`src/rtl/stream_arb_pkg.sv`:
```
// Shared defaults and lock-state encoding for the stream arbiter slice.
package stream_arb_pkg;

   localparam int NUM_REQ_DEF    = 4;
   localparam int DATA_WIDTH_DEF = 32;
   localparam int ID_WIDTH_DEF   = 2;

   typedef enum logic {
      IDLE   = 1'b0,
      LOCKED = 1'b1
   } lock_state_t;

endpackage

```
`src/rtl/stream_arbiter_if.sv`:
```
// Request/merged-output bundle of the stream arbiter; slave is the arbiter's view.
// Handshake: a beat moves on a rising edge where valid and ready are both high; ready may depend on valid.
interface stream_arbiter_if
   import stream_arb_pkg::*;
#(
   parameter int NUM_REQ    = NUM_REQ_DEF,
   parameter int DATA_WIDTH = DATA_WIDTH_DEF,
   parameter int ID_WIDTH   = ID_WIDTH_DEF
) ();

   logic [NUM_REQ*DATA_WIDTH-1:0] reqDataIn;
   logic [NUM_REQ-1:0]            reqLastIn;
   logic [NUM_REQ-1:0]            reqValidIn;
   logic [NUM_REQ-1:0]            reqReadyOut;
   logic [DATA_WIDTH-1:0]         outDataOut;
   logic                          outLastOut;
   logic [ID_WIDTH-1:0]           outIdOut;
   logic                          outValidOut;
   logic                          outReadyIn;

   modport slave (
      input  reqDataIn, reqLastIn, reqValidIn, outReadyIn,
      output reqReadyOut, outDataOut, outLastOut, outIdOut, outValidOut
   );

   modport master (
      output reqDataIn, reqLastIn, reqValidIn, outReadyIn,
      input  reqReadyOut, outDataOut, outLastOut, outIdOut, outValidOut
   );

endinterface

```
`src/rtl/stream_arbiter_rr_select.sv`:
```
// rr_select: combinational masked round-robin pick, first set request at or above ptr, wrapping.
module rr_select
   import stream_arb_pkg::*;
#(
   parameter int NUM_REQ  = NUM_REQ_DEF,
   parameter int ID_WIDTH = ID_WIDTH_DEF
) (
   input  logic [NUM_REQ-1:0]  req,
   input  logic [ID_WIDTH-1:0] ptr,
   output logic [NUM_REQ-1:0]  grant,
   output logic [ID_WIDTH-1:0] idx
);

   always_comb begin
      logic                found;
      logic [ID_WIDTH:0]   cand;
      grant = '0;
      idx   = '0;
      found = 1'b0;
      cand  = '0;
      // One extra bit so ptr+k never overflows before the modulo wrap.
      for (int k = 0; k < NUM_REQ; k++) begin
         cand = {1'b0, ptr} + (ID_WIDTH+1)'(k);
         if (cand >= (ID_WIDTH+1)'(NUM_REQ)) cand = cand - (ID_WIDTH+1)'(NUM_REQ);
         if (!found && req[cand[ID_WIDTH-1:0]]) begin
            found                     = 1'b1;
            grant[cand[ID_WIDTH-1:0]] = 1'b1;
            idx                       = cand[ID_WIDTH-1:0];
         end
      end
   end

endmodule

```
`src/rtl/stream_arbiter.sv`:
```
// stream_arbiter: round-robin merge of NUM_REQ streams into one registered output stage.
// Define STREAM_ARB_PKT_LOCK_EN to hold the grant from first beat to reqLastIn of a packet.
module stream_arbiter
   import stream_arb_pkg::*;
#(
   parameter int NUM_REQ    = NUM_REQ_DEF,
   parameter int DATA_WIDTH = DATA_WIDTH_DEF,
   parameter int ID_WIDTH   = ID_WIDTH_DEF
) (
   input  logic                clkIn,
   input  logic                rstIn,
   stream_arbiter_if.slave     bus,
   output logic [ID_WIDTH-1:0] dbgRrPtr,
   output lock_state_t         dbgLockState
);

   logic [ID_WIDTH-1:0] rrPtr;
   logic [NUM_REQ-1:0]  rrGrant;
   logic [ID_WIDTH-1:0] rrIdx;
   logic [NUM_REQ-1:0]  grantVec;
   logic [ID_WIDTH-1:0] grantee;
   logic                canLoad;
   logic                accept;
   logic                relArb;

   rr_select #(.NUM_REQ(NUM_REQ), .ID_WIDTH(ID_WIDTH)) u_sel (
      .req   (bus.reqValidIn),
      .ptr   (rrPtr),
      .grant (rrGrant),
      .idx   (rrIdx)
   );

   assign canLoad = !bus.outValidOut || bus.outReadyIn;

`ifdef STREAM_ARB_PKT_LOCK_EN
   lock_state_t         lockState;
   logic [ID_WIDTH-1:0] lockId;

   // While locked the owner keeps the grant even when it momentarily drops valid.
   always_comb begin
      grantVec = rrGrant;
      grantee  = rrIdx;
      if (lockState == LOCKED) begin
         grantVec         = '0;
         grantVec[lockId] = 1'b1;
         grantee          = lockId;
      end
   end

   assign relArb       = bus.reqLastIn[grantee];
   assign dbgLockState = lockState;

   always_ff @(posedge clkIn) begin
      if (rstIn) begin
         lockState <= IDLE;
         lockId    <= '0;
      end else if (accept) begin
         lockState <= bus.reqLastIn[grantee] ? IDLE : LOCKED;
         lockId    <= grantee;
      end
   end
`else
   assign grantVec     = rrGrant;
   assign grantee      = rrIdx;
   assign relArb       = 1'b1;
   assign dbgLockState = IDLE;
`endif

   assign accept          = !rstIn && canLoad && |(grantVec & bus.reqValidIn);
   assign bus.reqReadyOut = (!rstIn && canLoad) ? (grantVec & bus.reqValidIn) : '0;
   assign dbgRrPtr        = rrPtr;

   always_ff @(posedge clkIn) begin
      if (rstIn) begin
         bus.outValidOut <= 1'b0;
         bus.outDataOut  <= '0;
         bus.outLastOut  <= 1'b0;
         bus.outIdOut    <= '0;
         rrPtr           <= '0;
      end else begin
         if (canLoad) bus.outValidOut <= accept;
         if (accept) begin
            bus.outDataOut <= bus.reqDataIn[grantee*DATA_WIDTH +: DATA_WIDTH];
            bus.outLastOut <= bus.reqLastIn[grantee];
            bus.outIdOut   <= grantee;
            if (relArb) rrPtr <= (grantee == ID_WIDTH'(NUM_REQ-1)) ? '0 : grantee + 1'b1;
         end
      end
   end

endmodule

```
`src/flat_wrapper.sv`:
```
// flat-port wrapper written by rule: the top's interface ports become plain ports
module stream_arbiter_flat import stream_arb_pkg::*;
#(
   parameter int NUM_REQ    = NUM_REQ_DEF,
   parameter int DATA_WIDTH = DATA_WIDTH_DEF,
   parameter int ID_WIDTH   = ID_WIDTH_DEF
)
  (clkIn, rstIn, dbgRrPtr, dbgLockState, bus_reqDataIn, bus_reqLastIn, bus_reqValidIn, bus_outReadyIn, bus_reqReadyOut, bus_outDataOut, bus_outLastOut, bus_outIdOut, bus_outValidOut);
  stream_arbiter_if #(.NUM_REQ(NUM_REQ), .DATA_WIDTH(DATA_WIDTH), .ID_WIDTH(ID_WIDTH)) bus_i ();
  input  logic clkIn;
  input  logic rstIn;
  output logic [ID_WIDTH-1:0] dbgRrPtr;
  output lock_state_t dbgLockState;
  input wire logic [$bits(bus_i.reqDataIn)-1:0] bus_reqDataIn;
  input wire logic [$bits(bus_i.reqLastIn)-1:0] bus_reqLastIn;
  input wire logic [$bits(bus_i.reqValidIn)-1:0] bus_reqValidIn;
  input wire logic [$bits(bus_i.outReadyIn)-1:0] bus_outReadyIn;
  output wire logic [$bits(bus_i.reqReadyOut)-1:0] bus_reqReadyOut;
  output wire logic [$bits(bus_i.outDataOut)-1:0] bus_outDataOut;
  output wire logic [$bits(bus_i.outLastOut)-1:0] bus_outLastOut;
  output wire logic [$bits(bus_i.outIdOut)-1:0] bus_outIdOut;
  output wire logic [$bits(bus_i.outValidOut)-1:0] bus_outValidOut;
  assign bus_i.reqDataIn = bus_reqDataIn;
  assign bus_i.reqLastIn = bus_reqLastIn;
  assign bus_i.reqValidIn = bus_reqValidIn;
  assign bus_i.outReadyIn = bus_outReadyIn;
  assign bus_reqReadyOut = bus_i.reqReadyOut;
  assign bus_outDataOut = bus_i.outDataOut;
  assign bus_outLastOut = bus_i.outLastOut;
  assign bus_outIdOut = bus_i.outIdOut;
  assign bus_outValidOut = bus_i.outValidOut;
  stream_arbiter #(.NUM_REQ(NUM_REQ), .DATA_WIDTH(DATA_WIDTH), .ID_WIDTH(ID_WIDTH)) u_core (.clkIn(clkIn), .rstIn(rstIn), .bus(bus_i), .dbgRrPtr(dbgRrPtr), .dbgLockState(dbgLockState));
endmodule
```
`config.mk`:
```
export PLATFORM = ihp-sg13g2
export DESIGN_NAME = stream_arbiter_flat
export DESIGN_NICKNAME = d
export VERILOG_FILES = /design/src/rtl/stream_arb_pkg.sv /design/src/rtl/stream_arbiter_if.sv /design/src/rtl/stream_arbiter_rr_select.sv /design/src/rtl/stream_arbiter.sv /design/src/flat_wrapper.sv
export SDC_FILE = /design/constraint.sdc
export NUM_CORES = 1
export LEC_CHECK = 0
export BUFFER_PORTS_ARGS = -buffer_cell sg13g2_buf_2
export CORE_MARGIN = 20
export CORE_UTILIZATION = 35
export CTS_BUF_LIST = sg13g2_buf_8 sg13g2_buf_16
export DETAILED_ROUTE_END_ITERATION = 6
export PLACE_DENSITY = 0.74
export SYNTH_ARGS = -nofsm -noshare
export SYNTH_HDL_FRONTEND = slang
export SYNTH_SLANG_ARGS = --single-unit
```
`constraint.sdc`:
```
create_clock -name clkIn -period 1.4 [get_ports clkIn]
set_clock_uncertainty 0.2 [all_clocks]
set_input_delay 0.21 -clock clkIn [delete_from_list [all_inputs] [get_ports clkIn]]
set_output_delay 0.21 -clock clkIn [all_outputs]
set_load 0.01 [all_outputs]
```
==> results.txt, run 1 <==
----------------------------------------------------
[Global routing]
  Vias in the first global route ... 2982
  Largest net degree at the start of global routing ... 9
  Initial antenna violation count ... 0
  Leftover overflow at the end of global routing ... 0
  Total Routing Usage GR ... ~7.8%
  Global-route wire length before repair ... ~21000 µm

[Final layout]
  Area added between synthesis and finish ... 67.3%
  Top library cells by usage in the layout, fill and taps aside ... sg13g2_buf_2 (184), sg13g2_nand2_1 (69), sg13g2_mux2_1 (66), sg13g2_tiehi (38), sg13g2_dfrbpq_1 (36)
  Post-route standard cell area excluding fillers ... slightly below 8000 µm²
  ANT cells ... 0
  Final-layout fill cell count ... 692
  Most common library cell in the layout ignoring fill and taps ... sg13g2_buf_2
  Share of final-layout standard cells stronger than drive strength 1 ... ~42%
  Nets ... 700

[Place]
  IO Port Bufs ... between 150 and 200
  Placement-stage worst setup slack ... -86.6 ps
  Standard cell area after detailed placement ... between 7000 and 8000 µm²
  Routability congestion estimate ... 0.598
  Final HPWL DP ... between 10000 and 15000 µm

[Yosys]
  Cells after Synth ... 280
  Synthesis Warnings ... 1
  Leading area contributor after synthesis ... sg13g2_dfrbpq_1
  Area share of the largest cell type after synthesis ... between 30% and 40%
  Sequential element share of the synthesized area ... about two fifths
  Fraction of the mapped netlist area in compound gates ... about 11%
  Netlist area before placement ... around 4700 µm²
  Mean cell area of the mapped netlist ... around 17 µm²
  Dominant combinational cell family by area after synthesis ... multiplexers
  Share of synthesized area spent on multiplexers ... 25.7%
  Number of synthesized register bits ... 38
  Post-synth cell types ... 24
  Xor and xnor area share after synthesis ... 0%
  Main area contributors after synthesis ... sg13g2_dfrbpq_1 (40%), sg13g2_mux2_1 (26%), sg13g2_nand2_1 (11%)
  Fraction of the mapped netlist area in simple logic gates ... 16.9%

[Pwr]
  Maximum vdd ir drop ... between 0.01 and 0.015 V
  Overall power after layout ... about 3600 µW
  Leak ... 0.367 µW
  Power per Cell Area ... about 460 nW/µm²

[Setup path]
  Number of cells on the critical path ... 7
  Startpoint types ... flop
  Critical path class ... reg -> out
  Largest stage delay, worst path ... 210 ps
  Top cell family by delay on the critical path ... simple AND/OR/NAND/NOR gates
  Worst EP required ... 990 ps
  Largest fanout on the critical path ... 5
  Worst reg2reg path depth ... 11
  Series of cell instances along the critical path ... nand2_1 > a21oi_1 > nor3_2 > buf_8 > and2_1 > nor2b_2 > buf_2
  Library cell contributing the largest single delay on the critical path ... sg13g2_dfrbpq_2
  Sort of element at the end of the critical path ... primary output
  Register-to-register setup slack ... -40 ps
  End of the worst register-to-register path ... u_core.bus.outDataOut[12]
  Total buffers and inverters traversed by the critical path ... 2
  Critical register-to-register path startpoint ... u_core.dbgRrPtr[1]
  Data arrival time at the worst-slack endpoint ... between 1000 and 1500 ps

[Min path]
  Hold Path Origin ... rstIn
  Worst hold endpoint ... u_core.bus.outValidOut
  Hold Path Stages ... 2
  HP Class ... in -> reg

[Drt]
  Number of DRC markers in iteration 0 ... roughly 130
  Total routed wirelength ... 14400 µm
  Detailed-routing wirelength on Metal2 ... between 8000 and 9000 µm
  Residual antenna-violating net count after detailed routing ... 0
  Wire length on Metal3 ... a little over 6000 µm
  Detailed-route vias per instance ... roughly 5
  First-pass detailed-route iteration total ... 4
  Number of vias after detailed routing ... between 2000 and 3000
  Metal4 wire length ... between 200 and 250 µm
  DRC violation count after routing ... 0
  Routed length per placed instance ... ~26 µm

[STA]
  Pins over their slew limit ... 0
  Count of final setup violators ... 25
  Worst max-slew margin expressed relative to the limit ... 93.1%
  Number of max-fanout violations in the final report ... 0
  Worst hold margin ... 24.7 ps
  Pin slew with the least headroom to its limit ... 173 ps
  Final Critical Period ... ~1400 ps
  Final hold viol count ... 0
  Setup WS post-layout ... -48.0 ps
  Achievable Freq ... 0.691 GHz
  Final clock period utilization by the worst path ... 103%
  RSZ-0062 raised after global routing ... true

[Clocking]
  Number of clock buffers inserted by TritonCTS ... 9
  Clock insertion delay at the later pin of the skew report ... 170 ps
  Total number of clock tree sinks ... 38
  Clock transition time at the flip-flop clock pins of the worst setup and hold paths ... approximately 30 ps
  CTS tree ... done
  H-Tree Depth ... 3
  CTS Buffer Depth ... 2
  Root Buffer ... sg13g2_buf_8
  Post-cts hold buffer count ... 0

[Floorplanning]
  Vertical die dimension ... about 160 µm
  Die area ... 24200 µm²
  Io pins ... between 150 and 200
  Number of rows created at floorplan ... 29
  Tapcells inserted ... 0
  Initial Util ... between 30% and 40%
  Placeable Area ... 12600 µm²
  Die Wd ... about 160 µm

[Status]
  Result of the run ... finished, violations left
  Violations in the final reports ... setup timing

[Run]
  Maximum capacitance violations ... 0

----------------------------------------------------
[cell usage after synthesis, drive strengths merged]
master	number
a21o	2
a21oi	9
a22oi	34
and2	1
and3	1
buf	19
dfrbpq	38
inv	3
mux2	66
nand2	71
nand2b	5
nand3	2
nor2	10
nor2b	3
nor3	5
o21ai	6
or2	3
tiehi	1
tielo	1
[power by group]
group	total [µW]	switching, µW	internal, µW
Clock	763	287	476
Sequential	1720	51.6	1670
Combinational	1080	408	676
Total	3570	747	2820
[state kept, by name (all words and copies together) (netlist names)]
| register | count |
|---|---|
| u_core.dbgRrPtr | 2 |
| u_core.bus.outValidOut | 1 |
| u_core.bus.outDataOut | 32 |
| u_core.bus.outLastOut | 1 |
| u_core.bus.outIdOut | 2 |
[cell families after synthesis]
logic type,after synthesis
buffers and inverters,22
AOI/OAI and AO/OA,51
DFF,38
muxes,66
and+or+nand+nor,101
other,2
[through the flow]
step / TNS [ps] / util [%] / std cells
6_report: -490 / 61.8 / 561
5_1_grt: -2280 / 61.8 / 561
4_1_cts: -300 / 60.0 / 549
3_5_place_dp: -1660 / 56.9 / 533
3_3_place_gp: -417 / 56.9 / 533
2_1_floorplan: -88.9 / - / 317
[area by class of cell]
| class | count | area [µm²] | area share, % |
|---|---|---|---|
| clock buffer | 9 | 212 | 2.72 |
| clock inverter | 2 | 10.9 | 0.140 |
| inverter | 3 | 16.3 | 0.209 |
| multi-input combinational | 218 | 2550 | 32.7 |
| sequential | 38 | 1870 | 23.9 |
| tie | 39 | 283 | 3.63 |
| timing repair buffer | 252 | 2870 | 36.7 |
[timing repair]
item	CTS	global route
resized for setup	11	19
setup buffers	5	12
pin swaps	7	21
endpoints found under the setup margin	36	37
[layer usage]
metal | GRT usage, % | share of wire [%]
Metal5 | 0 | 0
Metal3 | 11.9 | 43
Metal4 | 0 | 1.6
Metal2 | 20.1 | 56
[worst max path at each step]
| stage | start | endpoint | slack [ps] |
|---|---|---|---|
| floorplan | u_core.dbgRrPtr[1] | u_core.bus.outDataOut[21] | -4 |
| global placement | bus_reqValidIn[0] | u_core.bus.outDataOut[2] | -40 |
| detailed placement | bus_reqValidIn[0] | u_core.bus.outDataOut[27] | -90 |
| CTS | u_core.dbgRrPtr[1] | bus_reqReadyOut[3] | -60 |
| global route | u_core.dbgRrPtr[1] | u_core.bus.outDataOut[15] | -110 |
| finish | u_core.dbgRrPtr[1] | bus_reqReadyOut[3] | -50 |
Note: power is estimated with default switching activity, not from simulation.
==> run 2: changes to the inputs <==
- REMOVE_ABC_BUFFERS: default -> 1
==> results.txt, run 2 (same netlist as run 1, synthesis figures left out) <==
----------------------------------------------------
[Global routing]
  Initial antenna violation count ... 0
  Largest net degree at the start of global routing ... 9
  Total Routing Usage GR ... 7.94%
  Leftover overflow at the end of global routing ... 0
  Global-route wire length before repair ... roughly 21000 µm
  Vias in the first global route ... 3032

[Clocking]
  H-Tree Depth ... 3
  Number of clock buffers inserted by TritonCTS ... 9
  Total number of clock tree sinks ... 38
  CTS tree ... done
  Post-cts hold buffer count ... 0
  Clock transition time at the flip-flop clock pins of the worst setup and hold paths ... around 30 ps
  Clock insertion delay at the later pin of the skew report ... about 170 ps
  CTS Buffer Depth ... 2
  Root Buffer ... sg13g2_buf_8

[Final layout]
  Top register by number of flip-flops ... u_core.bus.outDataOut
  Post-route standard cell area excluding fillers ... approximately 7700 µm²
  Share of final-layout standard cells stronger than drive strength 1 ... approximately 44%
  Final-layout fill cell count ... 703
  Max reg flops ... 32
  ANT cells ... 0
  Nets ... roughly 690
  Final Instance Count excl. Fillers ... about 550
  Most common library cell in the layout ignoring fill and taps ... sg13g2_buf_2
  Top library cells by usage in the layout, fill and taps aside ... sg13g2_buf_2 (189), sg13g2_nand2_1 (71), sg13g2_mux2_1 (66), sg13g2_tiehi (38), sg13g2_dfrbpq_1 (37)
  Area added between synthesis and finish ... 64.8%

[Floorplanning]
  Tapcells inserted ... 0
  Die Wd ... 155 µm
  Number of rows created at floorplan ... 29
  Io pins ... between 150 and 200
  Die area ... ~24000 µm²
  Placeable Area ... between 10000 and 15000 µm²
  Initial Util ... between 30 and 40%
  Vertical die dimension ... about 160 µm

[Setup path]
  Largest fanout on the critical path ... 4
  Worst EP required ... around 990 ps
  Library cell contributing the largest single delay on the critical path ... sg13g2_dfrbpq_2
  Critical Path Sink ... bus_reqReadyOut[3]
  Critical path class ... reg -> out
  Worst setup path startpoint ... u_core.dbgRrPtr[1]
  Largest stage delay, worst path ... roughly 210 ps
  Register-to-register setup slack ... -50 ps
  Sort of element at the end of the critical path ... primary output
  Startpoint types ... flop
  Data arrival time at the worst-slack endpoint ... 1110 ps
  Worst reg2reg path depth ... 9
  End of the worst register-to-register path ... u_core.bus.outDataOut[4]
  Critical register-to-register path startpoint ... u_core.dbgRrPtr[1]
  Series of cell instances along the critical path ... nand2b_1 > a21oi_2 > nor3_2 > buf_8 > and2_1 > nor2b_2 > buf_2

[STA]
  Pins over their slew limit ... 0
  RSZ-0062 raised after global routing ... true
  Setup WS post-layout ... -119 ps
  Worst hold margin ... 19.1 ps
  Final clock period utilization by the worst path ... 109%
  Achievable Freq ... about 0.66 GHz
  Final Critical Period ... between 1500 and 2000 ps
  Count of final setup violators ... 35
  Worst max-slew margin expressed relative to the limit ... between 90% and 100%
  Pin slew with the least headroom to its limit ... between 150 and 200 ps
  Final hold viol count ... 0
  Number of max-fanout violations in the final report ... 0

[Place]
  Standard cell area after detailed placement ... approximately 7000 µm²
  Final HPWL DP ... 12000 µm
  Number of placed instances, taps included ... between 500 and 600
  Routability congestion estimate ... around 0.60
  IO Port Bufs ... 180

[Pwr]
  Maximum vdd ir drop ... about 0.0075 V
  Power per Cell Area ... between 400 and 500 nW/µm²
  Leak ... roughly 0.37 µW

[Status]
  Violations in the final reports ... setup timing
  Result of the run ... finished, violations left

[Drt]
  First-pass detailed-route iteration total ... 4
  Number of DRC markers in iteration 0 ... 83
  Residual antenna-violating net count after detailed routing ... 0
  Detailed-route vias per instance ... 5.03
  Total routed wirelength ... approximately 15000 µm
  Number of vias after detailed routing ... about 2800
  Routed length per placed instance ... between 20 and 30 µm
  DRC violation count after routing ... 0

[Run]
  Maximum capacitance violations ... 0

[Min path]
  HP Class ... in -> reg

----------------------------------------------------
[run 2: cell count changes in the layout (fill, tap and decap cells not counted), moves of 2 or more]
cell	change
sg13g2_buf_1	-12
sg13g2_buf_2	+5
sg13g2_buf_16	-3
sg13g2_buf_8	+3
sg13g2_nand2_1	+2
sg13g2_nand2_2	-2
[run 2: through the flow]
stage                     total power, µW  setup WS (ps)  utilization (%)  TNS, ps
final                                3530           -119             60.9    -1100
after global routing                 3680           -166             60.9    -3040
after CTS                            3460          -98.4             58.8     -749
after detailed placement             2630          -99.3             55.3    -1600
after global placement               2610          -40.5             55.3     -765
after floorplan                      2200          -1550                -   -54200
[run 2: critical path: cells and delay by family, from the launching register on]
kind,cells,cell delay [ps]
simple gates,4,450
buf+inv,2,210
compound gates,1,70
flops,1,210
[run 2: worst min path at each step]
stage,start,endpoint,slack (ps),cells past startpoint
final,rstIn,u_core.bus.outValidOut,20,2
after global routing,rstIn,u_core.bus.outValidOut,10,2
after CTS,rstIn,u_core.bus.outValidOut,10,2
after detailed placement,u_core.bus.outIdOut[1],u_core.bus.outIdOut[1],110,2
after global placement,u_core.bus.outIdOut[1],u_core.bus.outIdOut[1],100,2
after floorplan,rstIn,u_core.bus.outValidOut,60,1
[run 2: cell type report]
type	instances	area [µm²]	area share, %
Sequential cell	38	1860	24.2
Timing Repair Buffer	245	2760	35.9
Clock inverter	2	10.9	0.142
Inverter	3	16.3	0.212
Clock buffer	9	212	2.76
Tie cell	39	283	3.68
Multi-Input combinational cell	218	2540	33.1
[run 2: timing repair]
item	4_1_cts	5_1_grt
endpoints found under the setup margin	36	38
resized for setup	19	23
pin swaps	5	10
setup buffers	8	7
[run 2: per-layer routing]
layer | wire, µm | share of wire [%] | GRT usage, %
Metal2 | 8330 | 57 | 20.4
Metal5 | 0 | 0 | 0
Metal4 | 200 | 1.4 | 0.421
Metal3 | 6060 | 42 | 12.0
[run 2: report_power, final]
part / switching (µW) / internal, µW
clock: 290 / 476
sequential: 53.3 / 1670
combinational: 402 / 639
==> run 3: changes to the inputs <==
- PLACE_DENSITY: 0.74 -> 0.72
- clock period: 1.4 -> 1.5 ns (I/O delays scaled with it)
==> results.txt, run 3 (same netlist as run 1, synthesis figures left out) <==
----------------------------------------------------
[STA]
  Final hold viol count ... 0
  Number of max-fanout violations in the final report ... 0
  Count of final setup violators ... 0
  RSZ-0062 raised after global routing ... true
  Pins over their slew limit ... 0
  Setup WS post-layout ... 0.0866 ps
  Final clock period utilization by the worst path ... 100%
  Final Critical Period ... 1500 ps
  Pin slew with the least headroom to its limit ... around 190 ps
  Achievable Freq ... 0.667 GHz
  Worst max-slew margin expressed relative to the limit ... roughly 90%

[Final layout]
  Top register by number of flip-flops ... u_core.bus.outDataOut
  Nets ... roughly 680
  Share of final-layout standard cells stronger than drive strength 1 ... 42.2%
  Top library cells by usage in the layout, fill and taps aside ... sg13g2_buf_2 (194), sg13g2_nand2_1 (71), sg13g2_mux2_1 (66), sg13g2_tiehi (38), sg13g2_dfrbpq_1 (37)
  Area added between synthesis and finish ... 56.2%
  ANT cells ... 0
  Max reg flops ... 32
  Final Instance Count excl. Fillers ... between 500 and 600
  Most common library cell in the layout ignoring fill and taps ... sg13g2_buf_2

[Global routing]
  Largest net degree at the start of global routing ... 9
  Global-route wire length before repair ... about 20000 µm
  Busiest metal layer after global routing ... Metal2
  Initial antenna violation count ... 0
  Global routing Metal3 resource utilization ... about an eighth
  GR Layer Usage Metal4 ... less than 1%
  Vias in the first global route ... between 2000 and 3000
  Total Routing Usage GR ... 7.57%
  Leftover overflow at the end of global routing ... 0
  Global-route track usage on Metal2 ... roughly a fifth

[Pwr]
  Share of total power in combinational logic ... a little over a quarter
  Clock power frac ... between 20 and 25%
  Sequential share of power ... roughly 50%
  Net switching fraction of the power ... 21.1%
  Internal power consumption ... between 2000 and 3000 µW
  Maximum vdd ir drop ... 0.00440 V
  Overall power after layout ... roughly 3200 µW
  Leak ... around 0.38 µW
  Switching power of the nets ... roughly 670 µW
  Power per Cell Area ... approximately 440 nW/µm²

[Drt]
  Routed length per placed instance ... 25.3 µm
  DRC violation count after routing ... 0
  Number of DRC markers in iteration 0 ... 61
  Number of vias after detailed routing ... between 2000 and 3000
  Detailed-route vias per instance ... just under 5
  Total routed wirelength ... about 14000 µm
  Residual antenna-violating net count after detailed routing ... 0
  First-pass detailed-route iteration total ... 4

[Clocking]
  Clock transition time at the flip-flop clock pins of the worst setup and hold paths ... around 30 ps
  CTS Buffer Depth ... 2
  CTS tree ... done
  Clock insertion delay at the later pin of the skew report ... around 170 ps
  H-Tree Depth ... 3
  Total number of clock tree sinks ... 38
  Number of clock buffers inserted by TritonCTS ... 9
  Post-cts hold buffer count ... 0
  Root Buffer ... sg13g2_buf_8

[Floorplanning]
  Vertical die dimension ... between 150 and 200 µm
  Initial Util ... 36.9%
  Tapcells inserted ... 0
  Die area ... 24200 µm²
  Die Wd ... 155 µm
  Number of rows created at floorplan ... 29
  Io pins ... about 180
  Placeable Area ... 12600 µm²

[Place]
  Routability congestion estimate ... 0.591
  IO Port Bufs ... 180
  Placement-stage worst setup slack ... -35.6 ps
  Number of placed instances, taps included ... 524
  Final HPWL DP ... roughly 12000 µm

[Status]
  Result of the run ... finished clean

[Setup path]
  Startpoint types ... flop
  Worst EP required ... ~1100 ps
  Largest fanout on the critical path ... 5
  Sort of element at the end of the critical path ... primary output
  Worst reg2reg path depth ... 10
  Critical path class ... reg -> out
  Data arrival time at the worst-slack endpoint ... around 1100 ps

[Min path]
  HP Class ... in -> reg
  Hold Path Stages ... 2

[Run]
  Maximum capacitance violations ... 0

----------------------------------------------------
[run 3: cell types whose count changed in the layout (fill, tap and decap cells not counted), sizes merged]
cell / previous run / this run
buf: 254 / 245
[run 3: final timing paths]
| kind | endpoint | start | slack (ps) |
|---|---|---|---|
| setup / recovery | bus_reqReadyOut[3] | u_core.dbgRrPtr[1] | 0.09 |
| hold / removal | u_core.bus.outValidOut | rstIn | 30 |
| setup reg to reg | u_core.bus.outDataOut[26] | u_core.dbgRrPtr[1] | 0.09 |
| hold reg to reg | u_core.bus.outIdOut[0] | u_core.bus.outIdOut[0] | 110 |
[run 3: timing repair]
| action | in CTS | in global routing |
|---|---|---|
| gates resized for setup | 4 | 25 |
| setup buffers | 2 | 8 |
| endpoints found under the setup margin | 9 | 35 |
| pin swaps | 2 | 5 |
[run 3: routing by layer]
layer   part of all wire [%]  wire length, µm  vias up
Metal1                     -                -     1510
Metal2                    54             7470     1168
Metal3                    44             6090       30
Metal4                   1.7              233        0
Metal5                     0                0        -
[run 3: stage by stage]
step / hold WS, ps / area, µm² / TNS, ps / util [%]
2_1_floorplan: 77.7 / 4680 / -50520 / -
3_3_place_gp: 98.6 / 6820 / 0 / 54.0
3_5_place_dp: 104 / 6820 / -199 / 54.0
4_1_cts: 21.3 / 7070 / 0 / 56.0
5_1_grt: 19.4 / 7290 / -866 / 57.7
6_report: 28.0 / 7290 / 0 / 57.7
[run 3: cell type report]
type | instances | area (µm²)
fill | 728 | 5340
multi-input combinational | 218 | 2530
timing repair buffer | 236 | 2370
sequential | 38 | 1860
tie | 39 | 283
clock buffer | 9 | 212
inverter | 3 | 16.3
clock inverter | 2 | 10.9
[run 3: power groups by stage]
stage	sequential, µW	combinational [µW]	clock [µW]
after floorplan	1640	418	0
after global placement	1610	795	0
after detailed placement	1610	807	0
after CTS	1600	816	738
after global routing	1610	949	780
final	1600	875	718
[run 3: worst max-delay path, stage by stage, from the launching register on]
cell and delay (ps):
sg13g2_dfrbpq_2 200, sg13g2_nand2b_1 100, sg13g2_a21oi_2 60, sg13g2_nor3_2 130, sg13g2_buf_8 110, sg13g2_and2_2 100, sg13g2_nor2b_2 100, sg13g2_buf_2 100
